<file path="config.mk">
export PLATFORM = ihp-sg13g2
export DESIGN_NAME = stack_mem_responder
export DESIGN_NICKNAME = d
export VERILOG_FILES = /design/src/rtl/stack_pkg.sv /design/src/rtl/byte_ram.sv /design/src/rtl/stack_mem_responder.sv
export SDC_FILE = /design/constraint.sdc
export NUM_CORES = 2
export LEC_CHECK = 0
export ABC_AREA = 0
export BUFFER_PORTS_ARGS = -buffer_cell sg13g2_buf_2
export CAP_MARGIN = 10
export CELL_PAD_IN_SITES_DETAIL_PLACEMENT = 1
export CELL_PAD_IN_SITES_GLOBAL_PLACEMENT = 2
export CORE_UTILIZATION = 45
export DETAILED_ROUTE_END_ITERATION = 6
export PLACE_DENSITY = 0.87
export SYNTH_ARGS = -nofsm -noshare
export SYNTH_HDL_FRONTEND = slang
export SYNTH_SLANG_ARGS = --single-unit
</file>
<file path="constraint.sdc">
create_clock -name clock -period 5.5 [get_ports clock]
set_clock_uncertainty 0.15 [all_clocks]
set_input_delay 1.1 -clock clock [delete_from_list [all_inputs] [get_ports clock]]
set_output_delay 1.1 -clock clock [all_outputs]
set_load 0.01 [all_outputs]
</file>
<file path="src/rtl/stack_pkg.sv">
// Shared types and constants for the stack machine memory responder.
package stack_pkg;

  localparam int unsigned DATA_W = 8;

  // Core write-bus value that arms a store on the following cycle.
  localparam logic [DATA_W-1:0] STORE_MARKER_DEFAULT = 8'hFF;

  typedef enum logic [1:0] {
    LOAD      = 2'd0,
    RUN_IDLE  = 2'd1,
    RUN_ARMED = 2'd2
  } resp_state_e;

endpackage

</file>
<file path="src/rtl/byte_ram.sv">
// Byte-wide flop array: one synchronous write port with bulk clear, one asynchronous read port.
module byte_ram
  import stack_pkg::*;
#(
  parameter int unsigned ADDR_W = 8
) (
  input  logic              clk_i,
  input  logic              clear_i,
  input  logic              we_i,
  input  logic [ADDR_W-1:0] waddr_i,
  input  logic [DATA_W-1:0] wdata_i,
  input  logic [ADDR_W-1:0] raddr_i,
  output logic [DATA_W-1:0] rdata_o
);

  localparam int unsigned Depth = 2 ** ADDR_W;

  logic [DATA_W-1:0] mem_q [Depth];

  // Clear takes priority over any same-cycle write.
  always_ff @(posedge clk_i) begin
    if (clear_i) begin
      for (int unsigned i = 0; i < Depth; i++) begin
        mem_q[i] <= '0;
      end
    end else if (we_i) begin
      mem_q[waddr_i] <= wdata_i;
    end
  end

  // Reads see the pre-edge contents, so a write is visible from the next cycle.
  assign rdata_o = mem_q[raddr_i];

endmodule

</file>
<file path="src/rtl/stack_mem_responder.sv">
// Memory-side responder: program loader, two-beat store decoder and combinational read port.
module stack_mem_responder
  import stack_pkg::*;
#(
  parameter int unsigned       ADDR_W         = 8,
  parameter logic [DATA_W-1:0] STORE_MARKER   = STORE_MARKER_DEFAULT,
  parameter bit                CLEAR_ON_RESET = 1'b1
) (
  input  logic              clock,
  input  logic              reset,
  input  logic [7:0]        cpu_mem_addr,
  input  logic [DATA_W-1:0] cpu_data_out,
  output logic [DATA_W-1:0] cpu_data_in,
  output logic              cpu_reset,
  input  logic              ld_valid,
  output logic              ld_ready,
  input  logic [7:0]        ld_addr,
  input  logic [DATA_W-1:0] ld_data,
  input  logic              ld_last,
  output logic              wr_strobe
);

  resp_state_e       state_q, state_d;
  logic              cpu_reset_q, cpu_reset_d;
  logic              wr_strobe_q, wr_strobe_d;
  logic              ram_we;
  logic [ADDR_W-1:0] ram_waddr;
  logic [DATA_W-1:0] ram_wdata;
  logic              ram_clear;

  // State and registered outputs; reset abandons any armed store.
  always_ff @(posedge clock) begin
    if (reset) begin
      state_q     <= LOAD;
      cpu_reset_q <= 1'b1;
      wr_strobe_q <= 1'b0;
    end else begin
      state_q     <= state_d;
      cpu_reset_q <= cpu_reset_d;
      wr_strobe_q <= wr_strobe_d;
    end
  end

  // Next state: loader exits on its last beat, store protocol alternates idle/armed.
  always_comb begin
    state_d = state_q;
    unique case (state_q)
      LOAD: begin
        if (ld_valid && ld_last) state_d = RUN_IDLE;
      end
      RUN_IDLE: begin
        if (cpu_data_out == STORE_MARKER) state_d = RUN_ARMED;
      end
      RUN_ARMED: state_d = RUN_IDLE;
      default:   state_d = LOAD;
    endcase
    // Core is released on the same edge that accepts the final load beat.
    cpu_reset_d = (state_d == LOAD);
    wr_strobe_d = (state_q == RUN_ARMED);
  end

  // Outputs and write-port mux: loader owns the port in LOAD, the core in the commit beat.
  always_comb begin
    ld_ready  = 1'b0;
    ram_we    = 1'b0;
    ram_waddr = cpu_mem_addr[ADDR_W-1:0];
    ram_wdata = cpu_data_out;
    unique case (state_q)
      LOAD: begin
        ld_ready  = 1'b1;
        ram_we    = ld_valid;
        ram_waddr = ld_addr[ADDR_W-1:0];
        ram_wdata = ld_data;
      end
      RUN_ARMED: ram_we = 1'b1;
      default: ;
    endcase
    if (reset) ram_we = 1'b0;
  end

  assign ram_clear = reset && CLEAR_ON_RESET;

  byte_ram #(
    .ADDR_W(ADDR_W)
  ) u_ram (
    .clk_i  (clock),
    .clear_i(ram_clear),
    .we_i   (ram_we),
    .waddr_i(ram_waddr),
    .wdata_i(ram_wdata),
    .raddr_i(cpu_mem_addr[ADDR_W-1:0]),
    .rdata_o(cpu_data_in)
  );

  assign cpu_reset = cpu_reset_q;
  assign wr_strobe = wr_strobe_q;

endmodule
</file>
==> results_dict.tcl <==
set metrics [dict create \
    criticalPathCategory "primary input to output port" \
    io_buffers 46 \
    maxClockFrequency_mhz 190 \
    total_number_of_tap_cells 0 \
    timing.hold.worst_path_depth 1 \
    max_slew_headroom_pct 65.0 \
    grt_start_max_net_pins 17 \
    ys.warnings.count 1 \
    metal4_wl_mm 17.1 \
    final_antenna_net_count 0 \
    post_synth.cell_area_avg_um2 23.0 \
    ir_worst_vdd_uv 6130 \
    post_synth_instance_area_mm2 0.203 \
    clkLatencyLatePin_ns 0.46 \
    fp.dieW_um 707 \
    synth.top_cells.by_area "dfrbpq_1, mux2_1, mux4_1" \
    grt_antenna_before_repair 11 \
    worst_path_dominant_cell_family "buffers and inverters" \
    outcome "finished, violations left" \
    fillers 27248 \
    cts_buffer_depth 4 \
    cts.reportedPaths.clkPinSlew_ns 0.02 \
    wirelength_metal2_mm 256 \
    fin_nets 11410 \
    floorplan.rows 177 \
    avgRoutedWirePerCell_um 42.8 \
    cp_num_cells 15 \
    hpwl_mm 369 \
    cpPeakStageDelay_ns 0.53 \
    finalWirelength_mm 487 \
    layout_worst_path_cycle_share_pct 95.9 \
    cts_post_setup_buffers_inserted 0 \
    pins_over_their_fanout_limit 2 \
    netlist_instances 8837 \
    ys.flop_type "dfrbpq_1" \
    worst-endpoint-arrival_ns 4.02 \
    endpoint_kind "output port" \
    first_iter_violations 4093 \
    yosysTopAreaCellShare_pct 49.4 \
    fin_area_mm2 0.227 \
    path_cells "buf_2, buf_8, buf_8, buf_1, buf_2, mux4_1, mux2_1, o21ai_1, a221oi_1, buf_1, nor4_1, nor4_1, nand3b_1, buf_1, buf_2" \
    floorplan.io_pins 47 \
    cellPowerDensity_mw_per_mm2 158 \
    h_tree_level_count 6 \
    worstMarginPinSlew_ns 0.879 \
    critPathLaunchType "primary input" \
    finalHoldWorstSlack_ns 0.202 \
    ys_seq_elements 2052 \
    cts.sinks 2052 \
    max_cap_violations 0 \
    placed_area_mm2 0.212 \
    min_path_type "flip-flop to flip-flop" \
    critPathMaxFanout 8 \
    first_global_vias 78218 \
    floorplan.die_area_mm2 0.500 \
    reg2reg_depth 10 \
    metal3_routed_wirelength_mm 213 \
    gp_congestion 0.487 \
    tritoncts "done" \
    tritoncts_buffers 338 \
    count_of_distinct_cell_types_in_the_synthesized_netlist 39 \
    die_height_um 707 \
    detail_route.first_pass.iterations 7 \
    route.detailed.vias_per_inst 6.38 \
    total_leakage_power_nw 14300 \
    post_cts_resize_count 0 \
    total_power_w 0.0359 \
    final_max_slew_viol_count 0 \
    failed_checks "max-fanout violations" \
    final_period_minus_worst_setup_slack_ns 5.27 \
    post_route_cells_drive_above_1_share_pct 7.15 \
    final_hold_viol_count 0 \
    synth_area_leader_cell "dfrbpq_1" \
    worstPathBufferInverterCount 8 \
    flow.area_growth_from_synthesis_pct 11.8 \
    most_repeated_cell_in_the_gate_level_netlist_after_synthesis "mux2_1" \
    finalSetupViolCount 0 \
    global_route.usage.total_pct 12.2 \
    detail_route.drc_violations 0 \
    timing.critical_path.required_ns 4.25 \
    rsz0062_at_grt "false" \
    congestion_overflow_gr 0 \
    initial_core_utilization_pct 45.2 \
    preCtsSetupSlack_ns 0.180 \
    routed_via_count 72614 \
    synth-seq-area-share_pct 49.4 \
    wire_length_of_the_first_global_routing_pass_mm 693 \
    core-area_mm2 0.450 \
    totalNegativeSetupSlack_ns 0 \
    crit_slowest_cell "nor4_1" \
    ctsHoldBuffers 0 \
    layout_setup_ws_ns 0.228 \
    clock_tree.root_cell "buf_16" \
    netlist_top_cells_count "mux2_1, nor2b_1, dfrbpq_1" \
]
state kept, by name (all words and copies together), names as in the netlist:
| signal | flops |
|---|---|
| cpu_reset | 1 |
| state_q | 2 |
| u_ram.mem_q | 2048 |
| wr_strobe | 1 |
per-stage QoR:
| step | cells | utilization, % |
|---|---|---|
| floorplan | 10888 | - |
| global placement | 11034 | 47.1 |
| detailed placement | 11034 | 47.1 |
| CTS | 11377 | 50.6 |
| global route | 11377 | 50.6 |
| finish | 11382 | 50.6 |
where the power goes:
part | internal (W) | switching [W]
logic | 0.000641 | 0.00115
registers | 0.0202 | 0.00000711
clock network | 0.00903 | 0.00478
total | 0.0299 | 0.00594
cells by family (layout without fill, tap and decap cells):
| group | after synthesis | in the layout | synth area share [%] |
|---|---|---|---|
| DFF | 2052 | 2052 | 49.4 |
| AOI/OAI and AO/OA | 280 | 280 | 1.44 |
| muxes | 2651 | 2651 | 28.6 |
| and+or+nand+nor | 2799 | 2799 | 12.7 |
| other | 1 | 2057 | 0.00357 |
| buffers and inverters | 1054 | 1543 | 7.84 |
routing by layer:
| metal | up-vias | track usage (%) | share of wire, % |
|---|---|---|---|
| Metal5 | - | 0.0657 | 0.20 |
| Metal4 | 44 | 0.729 | 3.5 |
| Metal3 | 1553 | 19.4 | 44 |
| Metal2 | 35306 | 29.6 | 53 |
| Metal1 | 35711 | - | - |
layout make-up:
cell class                 instances  area, µm²  share of cell area [%]
sequential                      2052     101000                    44.2
clock buffer                     341      15500                    6.80
clock inverter                     2       14.5                 0.00638
timing repair buffer            1182       9410                    4.14
tie                             2052      14900                    6.55
multi-input combinational       5730      86900                    38.2
antenna                            5       27.2                  0.0120
inverter                          18        140                  0.0614
final timing paths:
check	slack (ns)	to	start
max	0.23	cpu_data_in[6]	cpu_mem_addr[0]
max reg2reg	2.23	u_ram.mem_q[110][2]	state_q[1]
min reg2reg	0.20	wr_strobe	state_q[0]
min	0.20	wr_strobe	state_q[0]
cells in the final DEF (no fill, tap or decap), drive strengths merged, types with 8 or more instances in the layout:
cell	count
buf	1523
a21oi	57
or2	14
nor2	89
o21ai	111
a221oi	43
inv	20
nor3	15
nand3b	8
nand4	26
a22oi	63
nand3	73
tiehi	2052
mux4	507
nand2b	117
nor4	12
mux2	2144
dfrbpq	2052
nand2	280
and2	38
nor2b	2121
No activity file was read; power rests on OpenSTA's default activity.
